**src/rtl/logic_unit_pkg.sv**
```systemverilog
// rtl/logic_unit_pkg.sv - opcode encoding shared by the logic unit pipeline
package logic_unit_pkg;

  localparam int OP_W = 3;

  typedef enum logic [OP_W-1:0] {
    OP_AND  = 3'd0,
    OP_OR   = 3'd1,
    OP_NOT  = 3'd2,
    OP_NAND = 3'd3,
    OP_NOR  = 3'd4,
    OP_XOR  = 3'd5,
    OP_XNOR = 3'd6,
    OP_BUF  = 3'd7
  } op_e;

endpackage

```
**src/rtl/logic_unit_core.sv**
```systemverilog
// rtl/logic_unit_core.sv - combinational bitwise operation selected by opcode
module logic_unit_core
  import logic_unit_pkg::*;
#(
  parameter int WIDTH = 8
) (
  input  logic [OP_W-1:0]  op,
  input  logic [WIDTH-1:0] a,
  input  logic [WIDTH-1:0] b,
  output logic [WIDTH-1:0] y
);

  always_comb begin
    y = '0;
    case (op_e'(op))
      OP_AND:  y = a & b;
      OP_OR:   y = a | b;
      OP_NOT:  y = ~a;
      OP_NAND: y = ~(a & b);
      OP_NOR:  y = ~(a | b);
      OP_XOR:  y = a ^ b;
      OP_XNOR: y = ~(a ^ b);
      OP_BUF:  y = a;
    endcase
  end

endmodule

```
**src/rtl/logic_unit_pipe.sv**
```systemverilog
// rtl/logic_unit_pipe.sv - two-stage valid/ready bitwise logic unit; LOGIC_UNIT_FLAGS_EN adds result flags
module logic_unit_pipe
  import logic_unit_pkg::*;
#(
  parameter int WIDTH = 8
) (
  input  logic             clk,
  input  logic             rst,
  input  logic             in_valid,
  output logic             in_ready,
  input  logic [OP_W-1:0]  in_op,
  input  logic [WIDTH-1:0] in_a,
  input  logic [WIDTH-1:0] in_b,
  output logic             out_valid,
  input  logic             out_ready,
  output logic [WIDTH-1:0] out_y,
  output logic [OP_W-1:0]  out_op
`ifdef LOGIC_UNIT_FLAGS_EN
  ,
  output logic             out_zero,
  output logic             out_ones,
  output logic             out_parity
`endif
);

  logic             s1_valid;
  logic [OP_W-1:0]  s1_op;
  logic [WIDTH-1:0] s1_a;
  logic [WIDTH-1:0] s1_b;
  logic             s2_valid;
  logic [WIDTH-1:0] s2_y;
  logic [OP_W-1:0]  s2_op;
  logic [WIDTH-1:0] core_y;
  logic             s1_adv;
  logic             s2_adv;

  // A stage may load whenever it is empty or its contents move on this cycle.
  assign s2_adv   = !s2_valid || out_ready;
  assign s1_adv   = !s1_valid || s2_adv;
  assign in_ready = s1_adv;

  logic_unit_core #(
    .WIDTH (WIDTH)
  ) u_core (
    .op (s1_op),
    .a  (s1_a),
    .b  (s1_b),
    .y  (core_y)
  );

  always_ff @(posedge clk) begin
    if (rst) begin
      s1_valid <= 1'b0;
      s1_op    <= '0;
      s1_a     <= '0;
      s1_b     <= '0;
      s2_valid <= 1'b0;
      s2_y     <= '0;
      s2_op    <= '0;
    end else begin
      if (s1_adv) begin
        s1_valid <= in_valid;
        if (in_valid) begin
          s1_op <= in_op;
          s1_a  <= in_a;
          s1_b  <= in_b;
        end
      end
      if (s2_adv) begin
        s2_valid <= s1_valid;
        if (s1_valid) begin
          s2_y  <= core_y;
          s2_op <= s1_op;
        end
      end
    end
  end

  assign out_valid = s2_valid;
  assign out_y     = s2_y;
  assign out_op    = s2_op;

`ifdef LOGIC_UNIT_FLAGS_EN
  logic s2_zero;
  logic s2_ones;
  logic s2_parity;

  // Flags load under the same condition as s2_y so they stay paired with it.
  always_ff @(posedge clk) begin
    if (rst) begin
      s2_zero   <= 1'b0;
      s2_ones   <= 1'b0;
      s2_parity <= 1'b0;
    end else if (s2_adv && s1_valid) begin
      s2_zero   <= (core_y == '0);
      s2_ones   <= (core_y == {WIDTH{1'b1}});
      s2_parity <= ^core_y;
    end
  end

  assign out_zero   = s2_zero;
  assign out_ones   = s2_ones;
  assign out_parity = s2_parity;
`endif

endmodule

```
**config.mk**
```make
export PLATFORM = asap7
export DESIGN_NAME = logic_unit_pipe
export DESIGN_NICKNAME = d
export VERILOG_FILES = /design/src/rtl/logic_unit_pkg.sv /design/src/rtl/logic_unit_core.sv /design/src/rtl/logic_unit_pipe.sv
export SDC_FILE = /design/constraint.sdc
export NUM_CORES = 1
export LEC_CHECK = 0
export ABC_AREA = 0
export BUFFER_PORTS_ARGS = -buffer_cell BUFx4_ASAP7_75t_R
export CORE_UTILIZATION = 57
export CORNER = BC
export CTS_CLUSTER_SIZE = 28
export DETAILED_ROUTE_END_ITERATION = 10
export GPL_ROUTABILITY_DRIVEN = 0
export PLACE_DENSITY = 0.82
export REMOVE_ABC_BUFFERS = 1
export SETUP_SLACK_MARGIN = 40.0
export SLEW_MARGIN = 20
export SYNTH_ARGS = -nofsm -noshare
export SYNTH_HDL_FRONTEND = slang
export SYNTH_HIERARCHICAL = 1
export SYNTH_MINIMUM_KEEP_SIZE = 0
export SYNTH_SLANG_ARGS = --single-unit
```
**constraint.sdc**
```tcl
# times in ps, capacitances in fF
create_clock -name clk -period 300 [get_ports clk]
set_input_delay 15 -clock clk [delete_from_list [all_inputs] [get_ports clk]]
set_output_delay 15 -clock clk [all_outputs]
set_load 10 [all_outputs]
```
Word-level counts from Yosys, hierarchy flattened
Cells that the tools add are included.

storage, ports and cells
  output and inout bits = 13
  register bits after elaboration = 32
  input port bits = 23
  word-level logic and storage cells = 29

cells by class
  bitwise gates (word level) = 7
  mux-type cells = 1
  equality and inequality tests = 7
  reduce and logical (&&, ||, !) cells = 7

operator list
  kind                                                                   count
  8-bit case mux with 8 select lines                                     1
  8-bit inverter                                                         4
  3-bit equality test, second input constant                             4
  8-bit bitwise AND                                                      1
  8-bit bitwise OR                                                       1
  8-bit XOR                                                              1
  3-bit by 2-bit equality test with 1-bit output, second input constant  2
  2-bit AND reduction                                                    2
  3-bit by 1-bit equality test with 1-bit output, second input constant  1
  3-bit zero test                                                        1
  1-bit zero test                                                        2
  1-bit logical OR                                                       2

Logic depth before layout (Yosys ltp)
Gate-level depths: netlist of run 1.

  depth after elaboration = 4
  mapped depth = 8
  gate-level depth less buffers = 7

Hierarchy
Netlist of run 1, hierarchy kept.

by module, submodules not included
  module           sequential area each (um^2)  area each (um^2)  cells an instance  instances
  logic_unit_pipe  9.331                        18.633            142                1
  logic_unit_core  0.000                        6.984             78                 1

Worst setup path after synthesis of run 1
OpenSTA, ideal clock, no wires.

  kind = register to register
  from = register s1_op[2]
  to = register s2_y[0] (netlist: out_y[0])
  required time = 289.9 ps
  arrival = 179.6 ps
  path buffers = 1
  cell stages (with the launch flop) = 9
  slack = 110.3 ps
  library setup time = 10.1 ps
  period minus slack after synthesis = 189.7 ps
  cell sequence = DFFHQNx1 INVx1 BUFx6f NOR2x2 AO32x1 AO221x1 AO21x2 OR3x1 OA211x2

on the way
  longest elaborated chain between the ends = 2
  elaborated cells between the ends (all ways) = 9
  those cells by class = 7 x eq/ne; 1 x mux; 1 x reduce/logical

RTL lines
  element                                      RTL line               text
  start: declaration                           logic_unit_pipe.sv:27  logic [OP_W-1:0] s1_op;
  start signal: assignment                     logic_unit_pipe.sv:64  s1_op <= in_op;
  3-bit equality test (tied with other cells)  logic_unit_core.sv:15  case (op_e'(op))
  8-bit case mux with 8 select lines *         logic_unit_core.sv:15
  net core_y[0]                                logic_unit_pipe.sv:33  logic [WIDTH-1:0] core_y;
  end signal: assignment                       logic_unit_pipe.sv:72  s2_y <= core_y;
  end: declaration                             logic_unit_pipe.sv:31  logic [WIDTH-1:0] s2_y;

The timed path passes the listed nets; every way through them passes the cells marked *.
A chain may end at the register's enable or synchronous reset.

Worst setup path after layout of run 1
  from = register s1_op[2]
  to = register s2_y[5] (netlist: out_y[5])

Same word-level chain as after synthesis.

==> results of run 1 <==
-- stage by stage --
stage	std cells	worst slack (ps)	utilization (%)	hold WS, ps
3_5_place_dp	292	92.9	68.6	26.9
5_1_grt	315	88.4	72.7	-0.0146
4_1_cts	302	97.4	70.5	0.405
3_3_place_gp	292	93.8	68.6	26.7
6_report	315	96.7	72.7	1.56
2_1_floorplan	209	97.2	-	9.73
-- cell usage in the layout, fill, tap and decap left out, types with 7 or more instances in the layout --
| master | instances |
|---|---|
| AND2x2 | 8 |
| AND3x1 | 9 |
| AO21x1 | 8 |
| AO21x2 | 7 |
| AO221x1 | 8 |
| AO32x1 | 7 |
| BUFx2 | 21 |
| BUFx4 | 35 |
| DFFHQNx1 | 32 |
| INVx1 | 50 |
| NOR2x1 | 10 |
| OA211x2 | 30 |
| OR2x2 | 19 |
| OR3x1 | 12 |
-- logic make-up after synthesis --
family | Yosys count | share of synthesized area [%]
compound gates | 65 | 29.4
buf+inv | 63 | 13.2
flops | 32 | 36.4
simple gates | 60 | 20.9
-- what timing repair did --
action                    in CTS  in global routing
hold buffers                   3                 13
resized for setup              0                  0
hold endpoints to repair       1                 13
-- routing by layer --
metal / up-vias / track usage, %
M4: 19 / 3.03
M6: 0 / 0
M5: 0 / 3.11
M1: 836 / -
M3: 95 / 14.0
M2: 1009 / 16.3
M7: - / 0
-- power breakdown --
group / total (uW) / switching (uW) / internal, uW / leakage, uW
sequential: 178 / 4.76 / 173 / 0.00515
combinational: 123 / 59.7 / 63.6 / 0.0143
clock: 91.8 / 53.3 / 38.5 / 0.000391
total: 393 / 118 / 275 / 0.0198
-- sequential cells by signal, summed over array words and instances, names as in the netlist --
register,count
out_op,3
s1_op,3
s1_valid,1
s1_a,8
out_y,8
s1_b,8
out_valid,1
-- worst paths after layout --
path / endpoint / slack, ps
setup / recovery: out_y[5] / 97
hold / removal: s1_b[0] / 2
setup reg to reg: out_y[5] / 97
hold reg to reg: out_op[2] / 52
-- layout make-up --
type                    count  area [um^2]
multi-input cells         125         12.9
fillers                   258         11.8
flip-flops and latches     32         9.33
repair buffers             51         4.74
inverters                  52         2.30
well taps                  48         1.40
clock buffers               7        0.598
==> flow_metrics.env, run 1 <==
export IMPL_grt_total_usage_pct=7.44
export IMPL_placed_area_um2=29.5
export IMPL_yosysTopAreaCell="DFFHQNx1"
export IMPL_io_pins=36
export IMPL_setup_tns_ps=0
export IMPL_clock_sinks=32
export IMPL_grt_pass1_vias=1808
export IMPL_relSlewSlack_pct=61.1
export IMPL_die_x_um=8.70
export IMPL_root_buffer="BUFx2"
export IMPL_synth_common_cells="INVx1, DFFHQNx1, OA211x2, OR2x2, OR3x1"
export IMPL_clock_path_buffers=2
export IMPL_drive_above_1_share_pct=48.7
export IMPL_yosysSeqAreaShare_pct=36.4
export IMPL_max_freq_mhz=4920
export IMPL_startpoint_type="register"
export IMPL_wl_m3_um=209
export IMPL_placement_io_buffers=35
export IMPL_synth_most_common_cell="INVx1"
export IMPL_fin_area_um2=31.3
export IMPL_route_m4_wl_um=39
export IMPL_p_total_uw=393
export IMPL_drv_cap=0
export IMPL_core_rowCount=24
export IMPL_cp_cell_sequence="INVx1 -> NOR2x2 -> AO32x1 -> AO221x1 -> AO21x2 -> OR3x1 -> OA211x2"
export IMPL_postCtsSetupBuffers=0
export IMPL_fin_skew_ps=2.29
export IMPL_syn_to_final_growth_pct=22.1
export IMPL_crit_start="s1_op[2]"
export IMPL_yosys_warnings=33
export IMPL_min_from="in_b[0]"
export IMPL_syn_area_um2=25.6
export IMPL_initial_core_util_pct=59.5
export IMPL_yosysUniqueCellTypes=22
export IMPL_rsz0062_at_grt="no"
export IMPL_dieArea_um2=75.7
export IMPL_cp_num_buf_inv=1
export IMPL_firstDrtPassIters=4
export IMPL_top_layer="M5"
export IMPL_diodes=0
export IMPL_setup_worst_path_class="reg2reg"
export IMPL_overflow=0
export IMPL_min_period_over_period_pct=67.8
export IMPL_tritoncts="built"
export IMPL_grt_max_degree=32
export IMPL_slew_violations=0
export IMPL_synth_flop_cell="DFFHQNx1"
export IMPL_async_flop_share_pct=0
export IMPL_max_vdd_ir_drop_uv=2280
export IMPL_via_count=1959
export IMPL_leakagePower_uw=0.0198
export IMPL_end_kind="register"
export IMPL_crit_path_max_incr_delay_ps=37
export IMPL_cp_slowest_cell="DFFHQNx1"
export IMPL_core_area_um2=43.0
export IMPL_nets=290
export IMPL_grt_pass1_wl_um=741
export IMPL_hpwl_um=314
export IMPL_wire_per_inst_um=1.43
export IMPL_hp_class="in2reg"
export IMPL_path_max_fanout=13
export IMPL_fin_crit_ps=203
export IMPL_ys_seq_elements=32
export IMPL_drt_iter0_drc=79
export IMPL_cts_buffers=5
export IMPL_netlist_instances=220
export IMPL_syn_avg_cell_area_um2=0.116
export IMPL_rr_worst_depth=7
export IMPL_yosys_area_top_type_share_pct=36.4
export IMPL_htreeDepth=2
export IMPL_status="complete, no violations"
export IMPL_m2_length_um=175
export IMPL_chipHeight_um=8.70
export IMPL_synth_area_leaders="DFFHQNx1, OA211x2, INVx1"
export IMPL_setup_violations_final=0
export IMPL_insertion_delay_ps=36
export IMPL_cp_required_ps=336
export IMPL_ant_nets=0
export IMPL_cp_arrival_ps=239
export IMPL_drt_total_wl_um=449
export IMPL_cp_top_family="compound AO/OA/AOI/OAI gates"
export IMPL_drcViolationCount=0
export IMPL_viasPerCell=6.22
export IMPL_clk_pin_slew_ps=21
export IMPL_hold_violations=0
export IMPL_tightest_slew_ps=124
export IMPL_r2r_start="s1_op[2]"
export IMPL_powerDensity_nw_per_um2=12600
export IMPL_path_depth=7
export IMPL_hold_depth=2
Power figures use the tool's default switching activity.
==> run 2: changes to the inputs <==
--- a/config.mk
+++ b/config.mk
@@ -7,12 +7,12 @@
 export LEC_CHECK = 0
 export ABC_AREA = 0
 export BUFFER_PORTS_ARGS = -buffer_cell BUFx4_ASAP7_75t_R
-export CORE_UTILIZATION = 57
+export CORE_UTILIZATION = 56
 export CORNER = BC
 export CTS_CLUSTER_SIZE = 28
 export DETAILED_ROUTE_END_ITERATION = 10
 export GPL_ROUTABILITY_DRIVEN = 0
-export PLACE_DENSITY = 0.82
+export PLACE_DENSITY = 0.81
 export REMOVE_ABC_BUFFERS = 1
 export SETUP_SLACK_MARGIN = 40.0
 export SLEW_MARGIN = 20
==> constraint.sdc (replaced) <==
# times in ps, capacitances in fF
create_clock -name clk -period 200 [get_ports clk]
set_input_delay 10 -clock clk [delete_from_list [all_inputs] [get_ports clk]]
set_output_delay 10 -clock clk [all_outputs]
set_load 10 [all_outputs]
==> flow_metrics.env, run 2 (synthesis results as in run 1) <==
export IMPL_setup_worst_path_class="reg2reg"
export IMPL_drv_cap=0
export IMPL_cp_slowest_cell="DFFHQNx1"
export IMPL_cp_required_ps=237
export IMPL_multi_input_area_um2=12.9
export IMPL_io_pins=36
export IMPL_dieArea_um2=76.8
export IMPL_rsz0062_at_grt="yes"
export IMPL_htreeDepth=2
export IMPL_diodes=0
export IMPL_nets=305
export IMPL_startpoint_type="register"
export IMPL_final_common_cell="INVx1"
export IMPL_hold_violations=0
export IMPL_hpwl_um=318
export IMPL_layout_common_cells="INVx1, BUFx4, DFFHQNx1"
export IMPL_grt_max_degree=32
export IMPL_drcViolationCount=0
export IMPL_grt_pass1_vias=1911
export IMPL_hp_class="in2reg"
export IMPL_path_max_fanout=8
export IMPL_root_buffer="BUFx2"
export IMPL_r2r_start="s1_op[2]"
export IMPL_leakagePower_uw=0.0211
export IMPL_drt_iter0_drc=48
export IMPL_chipHeight_um=8.76
export IMPL_clk_pin_slew_ps=22
export IMPL_seq_area_um2=9.33
export IMPL_via_count=2084
export IMPL_max_freq_mhz=5570
export IMPL_fillerInstances=234
export IMPL_drive_above_1_share_pct=53.5
export IMPL_insertion_delay_ps=37
export IMPL_powerDensity_nw_per_um2=18500
export IMPL_tightest_slew_ps=126
export IMPL_setup_tns_ps=0
export IMPL_tritoncts="built"
export IMPL_cp_arrival_ps=216
export IMPL_clock_sinks=32
export IMPL_viasPerCell=6.32
export IMPL_setup_violations_final=0
export IMPL_end_kind="register"
export IMPL_fin_skew_ps=2.37
export IMPL_r2r_slack_ps=20
export IMPL_initial_core_util_pct=59.0
export IMPL_crit_path_max_incr_delay_ps=40
export IMPL_min_period_over_period_pct=89.8
export IMPL_overflow=0
export IMPL_grt_pass1_wl_um=800
export IMPL_syn_to_final_growth_pct=27.4
export IMPL_fin_ws_ps=20.3
export IMPL_cp_cell_sequence="INVx2 -> NOR2x2 -> AO32x1 -> AO221x1 -> AO21x2 -> OR3x1 -> OA211x2"
export IMPL_crit_start="s1_op[2]"
export IMPL_max_vdd_ir_drop_uv=4270
export IMPL_r2r_end="out_y[5]"
export IMPL_slew_violations=0
export IMPL_core_area_um2=43.4
export IMPL_relSlewSlack_pct=60.5
export IMPL_final_util_pct=75.2
export IMPL_firstDrtPassIters=4
export IMPL_status="complete, no violations"
export IMPL_wire_per_inst_um=1.44
export IMPL_fin_crit_ps=180
export IMPL_drt_total_wl_um=476
export IMPL_pre_cts_ws_ps=7.29
export IMPL_clock_path_buffers=2
export IMPL_rr_worst_depth=7
export IMPL_grt_total_usage_pct=8.02
export IMPL_cts_buffers=5
export IMPL_die_x_um=8.76
export IMPL_endpoint="out_y[5]"
export IMPL_core_rowCount=24
export IMPL_p_total_uw=603
export IMPL_placement_io_buffers=35
export IMPL_ant_nets=0
==> run 2: how the worst min path moves through the flow <==
stage / startpoint / to / cells past startpoint
floorplan: rst / s1_valid / 1
detailed placement: rst / s1_valid / 2
finish: in_valid / s1_valid / 4
CTS: in_valid / s1_valid / 4
global placement: rst / s1_valid / 2
global route: in_valid / s1_valid / 4
==> run 2: repair_timing <==
action                                  in CTS  in global routing
hold buffers                                22                  0
setup buffers                                3                  1
pin swaps                                    5                  2
gates resized for setup                      5                  3
hold endpoints to repair                    20                  0
endpoints found under the setup margin      12                 12
==> run 2: stage by stage <==
step           cells  hold WS, ps  cell area, um^2
2_1_floorplan    209         4.73             24.5
3_5_place_dp     297         21.8             29.9
4_1_cts          329         2.22             32.5
6_report         330         3.63             32.6
5_1_grt          330         3.07             32.6
3_3_place_gp     297         21.7             29.9
==> run 2: where the power goes <==
part	leakage, uW	switching, uW	internal, uW	total (uW)
sequential	0.00515	6.02	260	266
clock	0.000391	81.7	57.7	139
combinational	0.0155	94.4	103	197
total	0.0211	182	420	603
==> run 2: area by class of cell <==
cell class,instances,share of cell area [%]
Multi-Input combinational cell,125,39.6
Timing Repair Buffer,66,18.4
Inverter,52,7.28
Clock buffer,7,1.83
Sequential cell,32,28.6
Tap cell,48,4.29
==> run 2: worst max-delay path: cells and delay by family (launching register included) <==
family,cells,cell delay (ps)
flip-flops,1,40
AO/OA/AOI/OAI,4,90
buffers and inverters,1,15
AND/OR/NAND/NOR,2,34
==> run 2: metal layers <==
layer | up-vias | wire length (um) | GRT usage, %
M5 | 0 | 27 | 3.87
M7 | - | 0 | 0
M6 | 0 | 0 | 0
M1 | 866 | - | -
M3 | 117 | 221 | 15.6
M2 | 1077 | 192 | 17.2
M4 | 24 | 35 | 2.47
